**config.mk**
```make
export PLATFORM = asap7
export DESIGN_NAME = cpu_io_port
export DESIGN_NICKNAME = d
export VERILOG_FILES = /design/src/rtl/cpu_io_port.sv
export SDC_FILE = /design/constraint.sdc
export NUM_CORES = 1
export LEC_CHECK = 0
export ABC_AREA = 1
export ABC_CLOCK_PERIOD_IN_PS = 278
export BUFFER_PORTS_ARGS = -buffer_cell BUFx4_ASAP7_75t_R
export CELL_PAD_IN_SITES_DETAIL_PLACEMENT = 1
export CELL_PAD_IN_SITES_GLOBAL_PLACEMENT = 2
export CORE_ASPECT_RATIO = 2
export CORE_MARGIN = 1.5
export CORE_UTILIZATION = 41
export CORNER = BC
export DETAILED_ROUTE_END_ITERATION = 7
export PLACE_DENSITY = 0.9
export REMOVE_ABC_BUFFERS = 1
export SLEW_MARGIN = 20
export SYNTH_ARGS = -nofsm -noshare
export SYNTH_HDL_FRONTEND = slang
export SYNTH_SLANG_ARGS = --single-unit
```
**constraint.sdc**
```tcl
# times in ps, capacitances in fF
create_clock -name clk -period 278 [get_ports clk]
set_input_delay 0 -clock clk [delete_from_list [all_inputs] [get_ports clk]]
set_output_delay 0 -clock clk [all_outputs]
set_load 5 [all_outputs]
```
**src/rtl/cpu_io_port.sv**
```systemverilog
// cpu_io_port: console I/O peripheral between the CPU strobes and a host.
// Input FIFO feeds in_data; the output FIFO drains to the host by valid/ready.
`timescale 1ns/1ps
module cpu_io_port #(
  parameter int WIDTH     = 64,
  parameter int IN_DEPTH  = 8,
  parameter int OUT_DEPTH = 8
) (
  input  logic                         clk,
  input  logic                         reset,
  input  logic                         host_in_valid,
  output logic                         host_in_ready,
  input  logic [WIDTH-1:0]             host_in_data,
  input  logic                         in_signal,
  output logic [WIDTH-1:0]             in_data,
  input  logic                         out_signal,
  input  logic [WIDTH-1:0]             out_data,
  output logic                         host_out_valid,
  input  logic                         host_out_ready,
  output logic [WIDTH-1:0]             host_out_data,
  output logic [$clog2(IN_DEPTH):0]    in_count,
  output logic [$clog2(OUT_DEPTH):0]   out_count,
  output logic                         underflow,
  output logic                         overflow,
  input  logic                         clear_flags
);

  localparam int IAW = $clog2(IN_DEPTH);
  localparam int OAW = $clog2(OUT_DEPTH);
  localparam logic [IAW:0] IN_FULL = (IAW+1)'(IN_DEPTH);
  localparam logic [OAW:0] OUT_FULL = (OAW+1)'(OUT_DEPTH);

  logic             in_q;
  logic             in_q_d;
  logic             out_q;
  logic             out_q_d;
  logic             in_evt;
  logic             out_evt;

  logic [WIDTH-1:0] in_mem [IN_DEPTH];
  logic [IAW-1:0]   in_wr;
  logic [IAW-1:0]   in_rd;
  logic             in_full;
  logic             in_empty;
  logic             in_push;
  logic             in_pop;

  logic [WIDTH-1:0] out_mem [OUT_DEPTH];
  logic [OAW-1:0]   out_wr;
  logic [OAW-1:0]   out_rd;
  logic             out_full;
  logic             out_empty;
  logic             out_push;
  logic             out_pop;

  // Strobes are registered twice; an event is the registered rising edge.
  always_ff @(posedge clk or negedge reset) begin
    if (!reset) begin
      in_q    <= 1'b0;
      in_q_d  <= 1'b0;
      out_q   <= 1'b0;
      out_q_d <= 1'b0;
    end else begin
      in_q    <= in_signal;
      in_q_d  <= in_q;
      out_q   <= out_signal;
      out_q_d <= out_q;
    end
  end

  assign in_evt  = in_q & ~in_q_d;
  assign out_evt = out_q & ~out_q_d;

  assign in_full   = (in_count == IN_FULL);
  assign in_empty  = (in_count == '0);
  assign in_push   = host_in_valid & ~in_full;
  assign in_pop    = in_evt & ~in_empty;

  assign host_in_ready = ~in_full;
  assign in_data       = in_empty ? '0 : in_mem[in_rd];

  // Input storage; contents are don't-care while the count says empty.
  always_ff @(posedge clk) begin
    if (in_push) in_mem[in_wr] <= host_in_data;
  end

  // Input pointers and occupancy.
  always_ff @(posedge clk or negedge reset) begin
    if (!reset) begin
      in_wr    <= '0;
      in_rd    <= '0;
      in_count <= '0;
    end else begin
      if (in_push) in_wr <= in_wr + 1'b1;
      if (in_pop)  in_rd <= in_rd + 1'b1;
      unique case ({in_push, in_pop})
        2'b10:   in_count <= in_count + 1'b1;
        2'b01:   in_count <= in_count - 1'b1;
        default: ;
      endcase
    end
  end

  assign out_full  = (out_count == OUT_FULL);
  assign out_empty = (out_count == '0);
  assign out_push  = out_evt & ~out_full;
  assign out_pop   = host_out_ready & ~out_empty;

  assign host_out_valid = ~out_empty;
  assign host_out_data  = out_empty ? '0 : out_mem[out_rd];

  // Output storage captures out_data in the cycle the edge is seen.
  always_ff @(posedge clk) begin
    if (out_push) out_mem[out_wr] <= out_data;
  end

  // Output pointers and occupancy.
  always_ff @(posedge clk or negedge reset) begin
    if (!reset) begin
      out_wr    <= '0;
      out_rd    <= '0;
      out_count <= '0;
    end else begin
      if (out_push) out_wr <= out_wr + 1'b1;
      if (out_pop)  out_rd <= out_rd + 1'b1;
      unique case ({out_push, out_pop})
        2'b10:   out_count <= out_count + 1'b1;
        2'b01:   out_count <= out_count - 1'b1;
        default: ;
      endcase
    end
  end

  // Sticky error flags; a new error beats a same-cycle clear.
  always_ff @(posedge clk or negedge reset) begin
    if (!reset) begin
      underflow <= 1'b0;
      overflow  <= 1'b0;
    end else begin
      underflow <= (underflow & ~clear_flags) | (in_evt & in_empty);
      overflow  <= (overflow & ~clear_flags) | (out_evt & out_full);
    end
  end

endmodule

```
**asap7_excerpts/config.mk**
```make
# From asap7/config.mk (excerpt)
# A value set with ?= is a default, which the design's own settings replace.
export DONT_USE_CELLS          = *x1p*_ASAP7* *xp*_ASAP7*
export DONT_USE_CELLS          += SDF* ICG*
export MIN_ROUTING_LAYER       ?= M2
export MIN_CLK_ROUTING_LAYER   ?= M4
export MAX_ROUTING_LAYER       ?= M7
```
**asap7_excerpts/tech.lef**
```lef
# From asap7/lef/asap7_tech_1x_201209.lef (excerpt)
LAYER M2
  TYPE ROUTING ;
  DIRECTION HORIZONTAL ;
  WIDTH 0.018 ;
  PITCH 0.045 0.036 ;
END M2
LAYER M3
  TYPE ROUTING ;
  DIRECTION VERTICAL ;
  PITCH 0.036 ;
  WIDTH 0.018 ;
END M3
LAYER M4
  TYPE ROUTING ;
  DIRECTION HORIZONTAL ;
  PITCH 0.048 ;
  WIDTH 0.024 ;
END M4
LAYER M5
  TYPE ROUTING ;
  DIRECTION VERTICAL ;
  PITCH 0.048 ;
  WIDTH 0.024 ;
END M5
LAYER M6
  TYPE ROUTING ;
  DIRECTION HORIZONTAL ;
  PITCH 0.064 ;
  WIDTH 0.032 ;
END M6
LAYER M7
  TYPE ROUTING ;
  DIRECTION VERTICAL ;
  PITCH 0.064 ;
  WIDTH 0.032 ;
  TYPE ROUTING ;
  DIRECTION VERTICAL ;
END M7
# From asap7/lef/asap7sc7p5t_28_R_1x_220121a.lef (excerpt)
SITE asap7sc7p5t
  CLASS CORE ;
  SIZE 0.054 BY 0.270 ;
END asap7sc7p5t
```
**asap7_excerpts/setRC.tcl**
```tcl
# From asap7/setRC.tcl (excerpt)
# Resistance in kohm and capacitance in fF, per um of wire. Final timing uses extracted values instead.
set_layer_rc -layer M2 -resistance 4.62311E-02 -capacitance 1.84542E-01
set_layer_rc -layer M3 -resistance 3.63251E-02 -capacitance 1.53955E-01
set_layer_rc -layer M4 -resistance 2.03083E-02 -capacitance 1.89434E-01
set_layer_rc -layer M5 -resistance 1.93005E-02 -capacitance 1.71593E-01
set_layer_rc -layer M6 -resistance 1.18619E-02 -capacitance 1.76146E-01
set_layer_rc -layer M7 -resistance 1.25311E-02 -capacitance 1.47030E-01
set_wire_rc -signal -resistance 3.23151E-02 -capacitance 1.73323E-01
set_wire_rc -clock -resistance 5.13971E-02 -capacitance 1.44549E-01
```
**asap7_excerpts/cells.lib**
```liberty
/* An excerpt, not the whole library; the values are those that the flow read. It holds, for a
   selection of cell families, the type with the most total area after synthesis (run 1). It also
   covers part of the worst setup path after layout (run 1). Some of that path's arcs have their
   delay table, with only the index points near the path's slews and loads. The other tables are
   samples, cut to their first index points. All files have the units and conditions of the first.
   Everything else is left out. */
/* asap7/lib/NLDM/asap7sc7p5t_AO_RVT_FF_nldm_211120.lib.gz */
library (asap7sc7p5t_AO_RVT_FF_nldm_211120) {
  delay_model : table_lookup;
  capacitive_load_unit (1,ff);
  leakage_power_unit : "1pW";
  time_unit : "1ps";
  voltage_unit : "1V";
  nom_temperature : 0;
  nom_voltage : 0.77;
  operating_conditions (PVT_0P77V_0C) {
    process : 1;
    temperature : 0;
    voltage : 0.77;
  }
  lu_table_template (delay_template_7x7_x1) {
    variable_1 : input_net_transition;
    variable_2 : total_output_net_capacitance;
  }
  cell (AO21x1_ASAP7_75t_R) {
    area : 0.08748;
    leakage_power () {
      value : 82.0151;
    }
    pin (Y) {
      direction : output;
      function : "(A1 * A2) + (B)";
      timing () {
        related_pin : "A1";
        timing_sense : positive_unate;
        timing_type : combinational;
        cell_fall (delay_template_7x7_x1) {
          index_1 ("10, 20");
          index_2 ("0.72, 1.44, 2.88");
          values ( \
            "15.7496, 17.9323, 21.7202", \
            "18.6259, 20.8265, 24.6215" \
          );
        }
      }
    }
    pin (A1) {
      direction : input;
      capacitance : 0.620008;
    }
    pin (A2) {
      direction : input;
      capacitance : 0.634173;
    }
    pin (B) {
      direction : input;
      capacitance : 0.634463;
    }
  }
}
/* asap7/lib/NLDM/asap7sc7p5t_INVBUF_RVT_FF_nldm_220122.lib.gz */
library (asap7sc7p5t_INVBUF_RVT_FF_nldm_211120) {
  lu_table_template (delay_template_7x7_x1) {
    variable_1 : input_net_transition;
    variable_2 : total_output_net_capacitance;
  }
  cell (BUFx12f_ASAP7_75t_R) {
    area : 0.26244;
    pin (Y) {
      direction : output;
      function : "A";
      timing () {
        related_pin : "A";
        timing_sense : positive_unate;
        timing_type : combinational;
        cell_fall (delay_template_7x7_x1) {
          index_1 ("10, 20");
          index_2 ("5.76, 11.52, 23.04, 46.08");
          values ( \
            "13.8548, 15.603, 18.5397, 23.7199", \
            "16.8647, 18.6264, 21.5805, 26.7748" \
          );
        }
      }
    }
    pin (A) {
      direction : input;
      capacitance : 2.60175;
    }
  }
  cell (BUFx3_ASAP7_75t_R) {
    area : 0.08748;
    pin (Y) {
      direction : output;
      function : "A";
      timing () {
        related_pin : "A";
        timing_sense : positive_unate;
        timing_type : combinational;
        cell_fall (delay_template_7x7_x1) {
          index_1 ("10, 20, 40");
          index_2 ("2.88, 5.76");
          values ( \
            "15.4008, 18.1104", \
            "18.4813, 21.196", \
            "23.1935, 26.0286" \
          );
        }
      }
    }
    pin (A) {
      direction : input;
      capacitance : 0.693513;
    }
  }
  cell (INVx4_ASAP7_75t_R) {
    area : 0.08748;
    pin (Y) {
      direction : output;
      function : "!A";
      timing () {
        related_pin : "A";
        timing_sense : negative_unate;
        timing_type : combinational;
        cell_rise (delay_template_7x7_x1) {
          index_1 ("10, 20");
          index_2 ("5.76, 11.52");
          values ( \
            "8.66203, 12.5825", \
            "11.3592, 15.9754" \
          );
        }
      }
    }
    pin (A) {
      direction : input;
      capacitance : 2.5933;
    }
  }
}
/* asap7/lib/NLDM/asap7sc7p5t_OA_RVT_FF_nldm_211120.lib.gz */
library (asap7sc7p5t_OA_RVT_FF_nldm_211120) {
  power_lut_template (power_template_7x7_x1) {
    variable_1 : input_transition_time;
    variable_2 : total_output_net_capacitance;
  }
  cell (OAI21x1_ASAP7_75t_R) {
    area : 0.11664;
    leakage_power () {
      value : 91.5746;
    }
    pin (Y) {
      direction : output;
      function : "(!A1 * !A2) + (!B)";
      internal_power () {
        related_pin : "B";
        when : "(!A1 * A2)";
        rise_power (power_template_7x7_x1) {
          index_1 ("5, 10, 20");
          index_2 ("0.72, 1.44, 2.88");
          values ( \
            "0.448331, 0.457, 0.469057", \
            "0.437945, 0.443176, 0.454229", \
            "0.438069, 0.442039, 0.446175" \
          );
        }
      }
    }
    pin (A1) {
      direction : input;
      capacitance : 1.23921;
    }
    pin (A2) {
      direction : input;
      capacitance : 1.07892;
    }
    pin (B) {
      direction : input;
      capacitance : 1.37889;
    }
  }
}
/* asap7/lib/NLDM/asap7sc7p5t_SIMPLE_RVT_FF_nldm_211120.lib.gz */
library (asap7sc7p5t_SIMPLE_RVT_FF_nldm_250407) {
  lu_table_template (delay_template_7x7) {
    variable_1 : input_net_transition;
    variable_2 : total_output_net_capacitance;
  }
  cell (NAND2x1_ASAP7_75t_R) {
    area : 0.08748;
    cell_leakage_power : 73.0228;
    leakage_power () {
      value : 73.0228;
    }
    pin (Y) {
      direction : output;
      function : "(!A) + (!B)";
    }
    pin (A) {
      direction : input;
      capacitance : 1.07898;
    }
    pin (B) {
      direction : input;
      capacitance : 1.08055;
    }
  }
  cell (NOR2x1_ASAP7_75t_R) {
    area : 0.08748;
    pin (Y) {
      direction : output;
      function : "(!A * !B)";
      timing () {
        related_pin : "B";
        timing_sense : negative_unate;
        timing_type : combinational;
        cell_rise (delay_template_7x7) {
          index_1 ("10, 20, 40");
          index_2 ("0.72, 1.44, 2.88");
          values ( \
            "7.35075, 9.4301, 13.2457", \
            "9.11875, 11.9025, 16.3684", \
            "11.4874, 15.1058, 20.9371" \
          );
        }
      }
    }
    pin (A) {
      direction : input;
      capacitance : 1.08944;
    }
    pin (B) {
      direction : input;
      capacitance : 1.10419;
    }
  }
  cell (NOR2x2_ASAP7_75t_R) {
    area : 0.1458;
    pin (Y) {
      direction : output;
      function : "(!A * !B)";
      timing () {
        related_pin : "B";
        timing_sense : negative_unate;
        timing_type : combinational;
        cell_fall (delay_template_7x7) {
          index_1 ("10, 20");
          index_2 ("2.88, 5.76");
          values ( \
            "9.18673, 12.7118", \
            "11.553, 15.7468" \
          );
        }
      }
    }
    pin (A) {
      direction : input;
      capacitance : 2.10831;
    }
    pin (B) {
      direction : input;
      capacitance : 2.22658;
    }
  }
}
/* asap7/lib/NLDM/asap7sc7p5t_SEQ_RVT_FF_nldm_220123.lib */
library (asap7sc7p5t_SEQ_RVT_FF_nldm_220123) {
  lu_table_template (delay_template_7x7) {
    variable_1 : input_net_transition;
    variable_2 : total_output_net_capacitance;
  }
  power_lut_template (passive_power_template_7x1) {
    variable_1 : input_transition_time;
  }
  cell (DFFASRHQNx1_ASAP7_75t_R) {
    area : 0.37908;
    pin (QN) {
      direction : output;
      function : "IQN";
      timing () {
        related_pin : "CLK";
        timing_sense : non_unate;
        timing_type : rising_edge;
        cell_fall (delay_template_7x7) {
          index_1 ("10, 20");
          index_2 ("1.44, 2.88, 5.76");
          values ( \
            "41.9779, 48.2945, 57.9249", \
            "44.7739, 51.0991, 60.73" \
          );
        }
      }
    }
    pin (CLK) {
      direction : input;
      capacitance : 0.503152;
    }
    pin (D) {
      direction : input;
      capacitance : 0.623429;
    }
    pin (RESETN) {
      direction : input;
      capacitance : 0.802909;
    }
    pin (SETN) {
      direction : input;
      capacitance : 1.16446;
    }
    ff (IQN,IQNN) {
      clear : "!SETN";
      clocked_on : "CLK";
      next_state : "!D";
      preset : "!RESETN";
    }
  }
  cell (DFFHQNx1_ASAP7_75t_R) {
    area : 0.2916;
    leakage_power () {
      value : 150.698;
    }
    pin (QN) {
      direction : output;
      function : "IQN";
    }
    pin (CLK) {
      direction : input;
      capacitance : 0.52201;
      internal_power () {
        when : "(!D * !QN)";
        fall_power (passive_power_template_7x1) {
          index_1 ("5, 10");
          values ( \
            "0.729938, 0.724046" \
          );
        }
      }
    }
    pin (D) {
      direction : input;
      capacitance : 0.62135;
    }
    ff (IQN,IQNN) {
      clocked_on : "CLK";
      next_state : "!D";
    }
  }
}
```
; Use of the excerpt's cells after synthesis (run 1)
[synth_cell_usage]
columns = cell, n, area_um2
row1 = DFFHQNx1, 1024, 298.598
row2 = OAI21x1, 1288, 150.232
row3 = NAND2x1, 666, 58.262
row4 = AO21x1, 612, 53.538
row5 = NOR2x1, 344, 30.093
row6 = DFFASRHQNx1, 26, 9.856
row7 = BUFx3, 85, 7.436
row8 = BUFx12f, 5, 1.312
row9 = NOR2x2, 4, 0.583
row10 = INVx4, 1, 0.087
row11 = types not in the excerpt (20), 1881, 138.481
row12 = total, 5936, 748.479

; Slew, load and delay along the final worst setup path (run 1)
; Loads are pin plus wire capacitance. Wire resistance can move a delay away from a plain table lookup.
[layout_path_start]
path_type = register -> output
launch_clock_arrival_ps = 77.0
[layout_arcs]
columns = cell, arc, edge_in_out, input_wire_delay_ps, input_transition_ps, fanout, load_cap_fF, arc_delay_ps
row1 = DFFASRHQNx1, CLK->QN, rise->fall, 0.0, 18.4, 2, 1.58, 44.9
row2 = BUFx3, A->Y, fall->fall, 0.1, 19.9, 3, 4.84, 20.1
row3 = INVx4, A->Y, fall->rise, 0.4, 12.2, 4, 6.88, 9.8
row4 = NOR2x2, B->Y, rise->fall, 0.5, 13.8, 4, 4.92, 12.0
row5 = BUFx6f, A->Y, fall->fall, 1.5, 18.1, 3, 8.70, 18.0
row6 = BUFx12f, A->Y, fall->fall, 3.0, 15.0, 6, 11.79, 16.5
row7 = BUFx12f, A->Y, fall->fall, 0.8, 10.3, 8, 10.45, 13.5
row8 = AO21x1, A1->Y, fall->fall, 4.8, 18.4, 1, 0.79, 18.3
row9 = AO21x1, B->Y, fall->fall, 0.1, 8.5, 1, 1.52, 18.1
row10 = NOR2x1, B->Y, fall->rise, 0.2, 12.0, 1, 1.41, 9.8
row11 = NOR2x1, B->Y, rise->fall, 0.2, 12.9, 1, 2.09, 11.2
row12 = BUFx6f, A->Y, fall->fall, 0.4, 16.1, 1, 5.56, 16.4
[layout_path_end]
t_arrival_ps = 298.4
required_time_ps = 278.0
slack_ps = -20.4

==> results.sh, run 1 <==
export IMPL_status="complete, but fails checks"
export IMPL_hold_violations=0
export IMPL_vias=59520
export IMPL_dp_hpwl_um=12910
export IMPL_post_place_ws_ps=5.246
export IMPL_drt_wirelength_per_cell_um=3.044
export IMPL_io_buffers=274
export IMPL_timing_hold_ws_ps=14.50
export IMPL_synthToLayoutAreaGrowth_pct=23.93
export IMPL_drc_errors=0
export IMPL_cp_end_kind="output pin"
export IMPL_grt_use_total_pct=12.67
export IMPL_rsz0062_at_grt="yes"
export IMPL_path_class="reg2out"
export IMPL_finalPower_mw=42.58
export IMPL_fin_worst_skew_ps=10.88
export IMPL_p_leak_nw=548.6
export IMPL_fin_crit_ps=298.4
export IMPL_dieHeight_um=63.42
export IMPL_finalSetupViolCount=109
export IMPL_final_nets=7328
export IMPL_dr_pass1_iters=4
export IMPL_crit_arrival_ps=298
export IMPL_fin_cells=7784
export IMPL_core_area_mm2=0.001818
export IMPL_clockRootBuffer="BUFx16f"
export IMPL_required_ps=278
export IMPL_h_tree_depth=2
export IMPL_initial_utilization_pct=41.18
export IMPL_grt_pass1_vias=56460
export IMPL_drt_iter0_markers=789
export IMPL_worst_slack_ps=-20.39
export IMPL_final_util_pct=51.04
export IMPL_yosys_cell_types_count=30
export IMPL_p_per_area_mw_per_mm2=45900
export IMPL_yosysSeqAreaShare_pct=41.21
export IMPL_syn_area_per_cell_um2=0.1261
export IMPL_ant_nets=0
export IMPL_dp_cells=6594
export IMPL_antenna_cells=0
export IMPL_ys_ff_latch=1050
export IMPL_seq_area_um2=308.5
export IMPL_grt_pass1_wl_um=33700
export IMPL_cap_viol_max_count=0
export IMPL_clockBufferDepth=3
export IMPL_fill_cells=11960
export IMPL_max_freq_mhz=3351
export IMPL_gp_congestion=0.5612
export IMPL_hold_path_class="in2reg"
export IMPL_rows=223
export IMPL_grt_overflow=0
export IMPL_numCtsBuffers=48
export IMPL_cts_tree="built"
export IMPL_start_kind="flip-flop"
export IMPL_num_io_pins=275
export IMPL_fin_crit_sh_pct=107.3
export IMPL_multi_input_area_um2=370.8
export IMPL_die_w_um=33.21
export IMPL_max_slew_margin_rel_pct=47.75
export IMPL_drive_gt1_share_pct=33.14
export IMPL_worstMarginPinSlew_ps=167.2
export IMPL_netlist_instances=5936
export IMPL_cts_sinks=1050
export IMPL_path_max_fanout=8
export IMPL_clkLatencyLatePin_ps=78
export IMPL_wirelength_um=23700
export IMPL_vias_per_cell=7.647
export IMPL_grt_max_degree=56
export IMPL_synth_cell_area_um2=748.5
export IMPL_clkTransAtPathRegs_ps=18
export IMPL_ys_warnings_count=1
export IMPL_design_die_area_mm2=0.002106
export IMPL_peakVddDrop_mv=12.67
export IMPL_failed_checks="setup timing"
export IMPL_final_max_slew_viol_count=0
[worst paths after layout]
kind | startpoint | depth (start not counted) | slack, ps | to
max in group asynchronous | reset | 8 | 217 | in_rd[2]$_DFFE_PN0P_
worst max-delay path | out_rd[0]$_DFFE_PN0P_ | 11 | -20 | host_out_data[22]
min in group asynchronous | reset | 8 | 29 | out_wr[1]$_DFFE_PN0P_
worst max register to register | out_count[3]$_DFFE_PN0P_ | 10 | 0.9 | out_mem[4][29]$_DFFE_PP_
worst min-delay path | host_in_data[26] | 8 | 14 | in_mem[7][26]$_DFFE_PP_
worst min register to register | in_q$_DFF_PN0_ | 1 | 37 | in_q_d$_DFF_PN0_
[synthesized netlist by cell type (all sizes together)]
master,instances,area (um^2)
OR3,1,0.08748
AND2,5,0.4374
OR4,1,0.1021
BUF,444,35.87
NOR3,1,0.1604
TIEHI,1,0.04374
NOR2,348,30.68
FA,2,0.4082
DFFASRHQN,26,9.856
AOI21,71,8.281
AO32,2,0.2333
DFFHQN,1024,298.6
AND3,1,0.08748
OA21,609,62.15
XNOR2,1,0.1604
NAND3,5,0.8019
AO21,612,53.54
INV,808,35.40
NAND2,674,59.43
OAI21,1288,150.2
XOR2,12,1.925
[critical path: stages, from the launching register on]
cell and delay, ps:
DFFASRHQNx1 45, BUFx3 20, INVx4 10, NOR2x2 12, BUFx6f 18, BUFx12f 17
BUFx12f 13, AO21x1 18, AO21x1 18, NOR2x1 10, NOR2x1 11, BUFx6f 16
[routing by layer]
layer | wire length, um | up-vias | GRT usage (%)
M3 | 13530 | 3215 | 30.89
M1 | - | 21660 | -
M7 | 28 | - | 0
M6 | 1 | 7 | 0
M2 | 7430 | 34270 | 24.72
M5 | 678 | 7 | 2.454
M4 | 2024 | 361 | 2.314
[layout by cell type (no fill, tap or decap), types with 2 or more instances in the layout]
cell         instances
AND2x2               5
AO21x1             612
AO32x1               2
AOI21x1             71
BUFx12               8
BUFx12f             95
BUFx16f             16
BUFx2              877
BUFx24              49
BUFx3              200
BUFx4              156
BUFx4f              29
BUFx6f             261
BUFx8                7
DFFASRHQNx1         26
DFFHQNx1          1024
FAx1                 2
INVx1              796
INVx2                2
INVx3                6
INVx4                6
INVx6                3
INVx8                2
NAND2x1            657
NAND2x2             17
NAND3x1              5
NOR2x1             318
NOR2x2              30
OA21x2             609
OAI21x1           1288
TIEHIx1             26
XOR2x2              12
[state kept, by name (all words and copies together), names as in the netlist, 3 cells and up]
| signal | cells |
|---|---|
| out_wr | 3 |
| in_rd | 3 |
| out_count | 4 |
| in_mem | 512 |
| out_rd | 3 |
| in_wr | 3 |
| in_count | 4 |
| out_mem | 512 |
[where the power goes]
group | switching [mW] | internal, mW
registers | 1.38 | 11.1
logic | 13.5 | 11.8
clock network | 2.05 | 2.78
[area by class of cell]
type / count / share of cell area (%)
Tie cell: 26 / 0.1226
Tap cell: 558 / 1.754
Clock inverter: 9 / 0.1257
Timing Repair inverter: 1 / 0.009431
Multi-Input combinational cell: 3633 / 39.97
Timing Repair Buffer: 1623 / 18.09
Clock buffer: 76 / 2.784
Inverter: 808 / 3.893
Sequential cell: 1050 / 33.25
[cell families (layout without fill, tap and decap cells)]
| group | after synthesis | after routing | synth area share (%) |
|---|---|---|---|
| compound gates | 2582 | 2582 | 36.67 |
| xor+xnor | 13 | 13 | 0.2786 |
| fa+ha+maj | 2 | 2 | 0.05454 |
| buf+inv | 1252 | 2517 | 9.522 |
| flops | 1050 | 1050 | 41.21 |
| other cells | 1 | 26 | 0.005844 |
| simple gates | 1036 | 1036 | 12.26 |
[metrics by stage]
stage               cell area [um^2]  setup TNS [ps]
global placement               785.3               0
finish                         927.6          -932.8
floorplan                      713.7         -422394
detailed placement             785.3               0
global route                   927.6           -2865
CTS                            911.0           -2704
[repair_timing]
item / 4_1_cts / 5_1_grt
endpoints found under the setup margin: 149 / 209
pin swaps: 180 / 191
gates cloned: 68 / 31
hold buffers: 868 / 0
setup buffers: 91 / 72
hold endpoints to repair: 1067 / 0
resized for setup: 509 / 246
Power figures use the tool's default switching activity.
==> inputs of run 2 (changes only) <==
--- a/config.mk
+++ b/config.mk
@@ -6,7 +6,7 @@
 export NUM_CORES = 1
 export LEC_CHECK = 0
 export ABC_AREA = 1
-export ABC_CLOCK_PERIOD_IN_PS = 278
+export ABC_CLOCK_PERIOD_IN_PS = 340
 export BUFFER_PORTS_ARGS = -buffer_cell BUFx4_ASAP7_75t_R
 export CELL_PAD_IN_SITES_DETAIL_PLACEMENT = 1
 export CELL_PAD_IN_SITES_GLOBAL_PLACEMENT = 2
==> constraint.sdc (replaced) <==
# times in ps, capacitances in fF
create_clock -name clk -period 340 [get_ports clk]
set_input_delay 0 -clock clk [delete_from_list [all_inputs] [get_ports clk]]
set_output_delay 0 -clock clk [all_outputs]
set_load 5 [all_outputs]
==> results.sh, run 2 (synthesis results as in run 1) <==
export IMPL_wl_m4_um=1628
export IMPL_seq_area_um2=308.5
export IMPL_grt_pass1_wl_um=31020
export IMPL_final_nets=7072
export IMPL_fin_crit_sh_pct=107.8
export IMPL_path_max_fanout=88
export IMPL_crit_cells=8
export IMPL_drive_gt1_share_pct=30.32
export IMPL_antenna_cells=0
export IMPL_grt_pass1_vias=54840
export IMPL_min_path_cells=9
export IMPL_grt_use_total_pct=11.44
export IMPL_crit_slowest_cell="BUFx6f"
export IMPL_finalSetupViolCount=32
export IMPL_die_w_um=33.21
export IMPL_ff2ff_path_depth=8
export IMPL_rrSetupSlack_ps=14
export IMPL_path_buf_inv=4
export IMPL_route_m3_wl_um=11470
export IMPL_vias=56280
export IMPL_cp_end_kind="output pin"
export IMPL_dieHeight_um=63.42
export IMPL_cap_viol_max_count=0
export IMPL_wirelength_um=20420
export IMPL_max_freq_mhz=2728
export IMPL_synthToLayoutAreaGrowth_pct=16.72
export IMPL_final_cell_area_um2=873.6
export IMPL_clockBufferDepth=3
export IMPL_place_area_um2=781.2
export IMPL_hold_path_class="in2reg"
export IMPL_finalSetupTns_ps=-187.8
export IMPL_crit_family="buffers and inverters"
export IMPL_required_ps=340
export IMPL_core_area_mm2=0.001818
export IMPL_io_buffers=274
export IMPL_clkTransAtPathRegs_ps=15
export IMPL_numCtsBuffers=48
export IMPL_drc_errors=0
export IMPL_p_per_area_mw_per_mm2=35980
export IMPL_clkLatencyLatePin_ps=75
export IMPL_final_cell_mix="OAI21x1 (1,288), DFFHQNx1 (1,024), BUFx2 (900), INVx1 (797), NAND2x1 (658)"
export IMPL_h_tree_depth=2
export IMPL_cts_sinks=1050
export IMPL_final_util_pct=48.07
export IMPL_status="complete, but fails checks"
export IMPL_fin_crit_ps=366.6
export IMPL_crit_arrival_ps=367
export IMPL_timing_hold_ws_ps=13.70
export IMPL_slowest_delay_ps=49
export IMPL_reg_top3="in_mem: 512 flops, out_mem: 512 flops"
export IMPL_grt_overflow=0
export IMPL_worstMarginPinSlew_ps=308.6
export IMPL_clockRootBuffer="BUFx16f"
export IMPL_hold_violations=0
export IMPL_cts_tree="built"
export IMPL_fill_cells=11940
export IMPL_max_slew_margin_rel_pct=3.552
export IMPL_drt_iter0_markers=692
export IMPL_gp_congestion=0.5549
export IMPL_fin_cells=7526
export IMPL_start_kind="flip-flop"
export IMPL_drt_m2_wl_um=7033
export IMPL_ant_nets=0
export IMPL_path_class="reg2out"
export IMPL_fin_worst_skew_ps=9.619
export IMPL_dp_hpwl_um=12340
export IMPL_path_cells="BUFx6f -> BUFx16f -> BUFx6f -> AO21x1 -> AOI21x1 -> OAI21x1 -> AOI21x1 -> BUFx4"
export IMPL_p_leak_nw=493.1
export IMPL_worst_slack_ps=-26.61
export IMPL_design_die_area_mm2=0.002106
export IMPL_dr_pass1_iters=5
export IMPL_final_common_cell="OAI21x1"
export IMPL_dp_cells=6541
export IMPL_grt_max_degree=94
export IMPL_rows=223
export IMPL_num_io_pins=275
export IMPL_initial_utilization_pct=41.18
export IMPL_failed_checks="setup timing"
export IMPL_drt_wirelength_per_cell_um=2.713
export IMPL_vias_per_cell=7.478
export IMPL_final_max_slew_viol_count=0
export IMPL_peakVddDrop_mv=12.19
export IMPL_multi_input_area_um2=369.4
## run 2: cell types whose count changed in the layout (fill, tap and decap cells not counted), moves of 7 or more
cell     delta
BUFx12f    -95
BUFx16f    -10
BUFx2      +23
BUFx3      -79
BUFx4     +118
BUFx4f     -19
BUFx6f    -190
BUFx8       -7
NOR2x1     +22
NOR2x2     -22
## run 2: layout make-up
| cell class | count | area share (%) |
|---|---|---|
| clock buffers | 74 | 2.795 |
| inverters | 808 | 4.075 |
| flip-flops and latches | 1050 | 35.31 |
| clock inverters | 9 | 0.1385 |
| well taps | 558 | 1.862 |
| tie cells | 26 | 0.1302 |
| multi-input cells | 3633 | 42.28 |
| repair buffers | 1368 | 13.41 |
## run 2: where the power goes
group          switching [mW]  leakage [nW]  total (mW)  internal [mW]
clock                    1.65          25.4        3.79           2.14
combinational            9.96           307        17.5           7.54
sequential               1.11           161        10.1           9.04
total                    12.7           493        31.4           18.7
## run 2: repair_timing
item | in CTS | in global routing
pin swaps | 1 | 12
setup buffers | 9 | 2
setup endpoints to repair | 39 | 26
hold buffers | 891 | 0
hold endpoints to repair | 1066 | 0
resized for setup | 11 | 13
## run 2: worst reg2reg max path, stage by stage, from the launching register on
cell	delay, ps
DFFASRHQNx1	53
NAND2x1	29
OAI21x1	28
NOR2x2	45
NAND2x2	36
BUFx24	34
NAND2x1	68
OAI21x1	11
BUFx2	18
## run 2: per-layer routing
layer / GRT usage [%] / vias to the layer above / share of wire [%]
M4: 1.858 / 165 / 8.0
M2: 23.60 / 32450 / 34
M5: 1.295 / 0 / 1.4
M3: 27.66 / 2512 / 56
M7: 0 / - / 0
M1: - / 21150 / -
M6: 0 / 0 / 0
## run 2: worst paths after layout
path,startpoint,end
setup reg to reg,out_count[1]$_DFFE_PN0P_,out_mem[2][38]$_DFFE_PP_
min in group asynchronous,reset,out_q_d$_DFF_PN0_
max in group asynchronous,reset,out_rd[2]$_DFFE_PN0P_
setup / recovery,in_rd[0]$_DFFE_PN0P_,in_data[7]
hold reg to reg,in_q$_DFF_PN0_,in_q_d$_DFF_PN0_
hold / removal,host_in_valid,in_count[2]$_DFFE_PN0P_
## run 2: per-stage QoR
step                      total power, mW  worst slack (ps)
after global routing                32.41            -27.39
after detailed placement            27.00             43.85
after global placement              26.79             48.12
after CTS                           31.30           -0.9000
after floorplan                     24.40             -1292
final                               31.43            -26.61
==> inputs of run 3 (changes only) <==
--- a/config.mk
+++ b/config.mk
@@ -15,7 +15,7 @@
 export CORE_UTILIZATION = 41
 export CORNER = BC
 export DETAILED_ROUTE_END_ITERATION = 7
-export PLACE_DENSITY = 0.9
+export PLACE_DENSITY_LB_ADDON = 0.3
 export REMOVE_ABC_BUFFERS = 1
 export SLEW_MARGIN = 20
 export SYNTH_ARGS = -nofsm -noshare
==> results.sh, run 3 (synthesis results as in run 1) <==
export IMPL_start_kind="flip-flop"
export IMPL_final_nets=7079
export IMPL_gp_congestion=0.5497
export IMPL_final_common_cell="OAI21x1"
export IMPL_clockBufferDepth=3
export IMPL_vias=55110
export IMPL_ant_nets=0
export IMPL_fin_cells=7533
export IMPL_p_per_area_mw_per_mm2=36050
export IMPL_drt_m2_wl_um=7440
export IMPL_path_max_fanout=73
export IMPL_grt_overflow=0
export IMPL_rows=223
export IMPL_peakVddDrop_mv=10.20
export IMPL_reg_top3="in_mem: 512 flops, out_mem: 512 flops"
export IMPL_dr_pass1_iters=5
export IMPL_fin_worst_skew_ps=8.464
export IMPL_rsz0062_at_grt="yes"
export IMPL_initial_utilization_pct=41.18
export IMPL_hold_path_class="in2reg"
export IMPL_num_io_pins=275
export IMPL_route_m3_wl_um=11150
export IMPL_status="complete, but fails checks"
export IMPL_cp_end_kind="output pin"
export IMPL_vias_per_cell=7.316
export IMPL_drive_gt1_share_pct=30.35
export IMPL_worstMarginPinSlew_ps=331.8
export IMPL_final_max_slew_viol_count=16
export IMPL_core_area_mm2=0.001818
export IMPL_max_freq_mhz=2623
export IMPL_clockRootBuffer="BUFx16f"
export IMPL_fill_cells=12180
export IMPL_rr_startpoint="out_count[1]$_DFFE_PN0P_"
export IMPL_worst_slack_ps=-41.25
export IMPL_place_area_um2=780.9
export IMPL_h_tree_depth=2
export IMPL_required_ps=340
export IMPL_drt_iter0_markers=679
export IMPL_ff2ff_path_depth=8
export IMPL_failed_checks="slew limit, setup timing"
export IMPL_drt_wirelength_per_cell_um=2.665
export IMPL_max_slew_margin_rel_pct=-3.683
export IMPL_cts_sinks=1050
export IMPL_wirelength_um=20080
export IMPL_die_w_um=33.21
export IMPL_antenna_cells=0
export IMPL_finalPower_mw=31.55
export IMPL_cts_tree="built"
export IMPL_final_cell_mix="OAI21x1 (1,288), DFFHQNx1 (1,024), BUFx2 (895), INVx1 (798), NAND2x1 (658)"
export IMPL_grt_pass1_wl_um=30250
export IMPL_fin_crit_ps=381.3
export IMPL_post_place_ws_ps=44.99
export IMPL_worstReg2RegEnd="out_mem[7][54]$_DFFE_PP_"
export IMPL_startpoint="out_rd[0]$_DFFE_PN0P_"
export IMPL_fin_crit_sh_pct=112.1
export IMPL_dieHeight_um=63.42
export IMPL_grt_pass1_vias=53160
export IMPL_io_buffers=274
export IMPL_crit_arrival_ps=381
export IMPL_critPathCapture="host_out_data[57]"
export IMPL_grt_use_total_pct=11.20
export IMPL_synthToLayoutAreaGrowth_pct=16.95
export IMPL_final_cell_area_um2=875.4
export IMPL_wl_m4_um=1152
export IMPL_p_leak_nw=493.0
export IMPL_rrSetupSlack_ps=30
export IMPL_path_class="reg2out"
export IMPL_cap_viol_max_count=0
export IMPL_dp_hpwl_um=12480
export IMPL_grt_max_degree=165
export IMPL_hold_violations=0
export IMPL_finalSetupTns_ps=-382.2
export IMPL_design_die_area_mm2=0.002106
export IMPL_dp_cells=6549
export IMPL_clkTransAtPathRegs_ps=21
export IMPL_numCtsBuffers=49
export IMPL_drc_errors=0
export IMPL_clkLatencyLatePin_ps=75
export IMPL_finalSetupViolCount=15
[run 3: cell count changes in the layout (fill, tap and decap cells not counted), sizes merged]
cell | previous run | this run
INV | 815 | 813
BUF | 1442 | 1452
CKINVDC | 2 | 1
[run 3: layout make-up]
type	instances	area [um^2]	share of cell area [%]
multi-input combinational	3633	369.3	42.19
sequential	1050	308.5	35.24
timing repair buffer	1374	117.5	13.42
inverter	808	35.60	4.067
clock buffer	78	26.35	3.010
tap	558	16.27	1.859
tie	26	1.137	0.1299
clock inverter	6	0.7873	0.08994
[run 3: critical path, stage by stage (launching register included)]
cell,delay [ps]
DFFASRHQNx1,43
BUFx6f,17
BUFx3,15
BUFx6f,20
AO21x1,52
AOI21x1,12
OAI21x1,9
AOI21x1,14
BUFx4,29
[run 3: layer usage]
layer	vias up	global-route usage, %	share of wire, %
M4	175	1.691	5.7
M1	21160	-	-
M5	0	1.420	1.7
M2	31890	23.71	37
M3	1881	26.58	56
M7	-	0	0
M6	0	0	0
[run 3: where the power goes]
part	switching [mW]	total (mW)	internal, mW
clock network	1.67	3.98	2.30
logic	9.84	17.5	7.62
registers	1.07	10.1	9.04
[run 3: what timing repair did]
| action | in CTS | in global routing |
|---|---|---|
| gates resized for setup | 5 | 4 |
| hold endpoints to repair | 1068 | 0 |
| hold buffers | 888 | 0 |
| setup endpoints to repair | 56 | 29 |
| pin swaps | 0 | 9 |
| cloned | 0 | 4 |
| setup buffers | 7 | 0 |
[run 3: how the worst min path moves through the flow]
stage | from | to | cells past startpoint
2_1_floorplan | reset | in_count[0]$_DFFE_PN0P_ | 0
3_3_place_gp | in_signal | in_q$_DFF_PN0_ | 1
3_5_place_dp | in_signal | in_q$_DFF_PN0_ | 1
4_1_cts | out_data[17] | out_mem[4][17]$_DFFE_PP_ | 8
5_1_grt | host_out_ready | out_rd[1]$_DFFE_PN0P_ | 8
6_report | host_out_ready | out_rd[1]$_DFFE_PN0P_ | 8
[run 3: metrics by stage]
step | hold WS, ps | util, %
global route | 8.608 | 48.16
finish | 13.79 | 48.16
CTS | 0.2032 | 48.06
floorplan | -16.90 | -
detailed placement | 6.380 | 42.97
global placement | 6.426 | 42.97
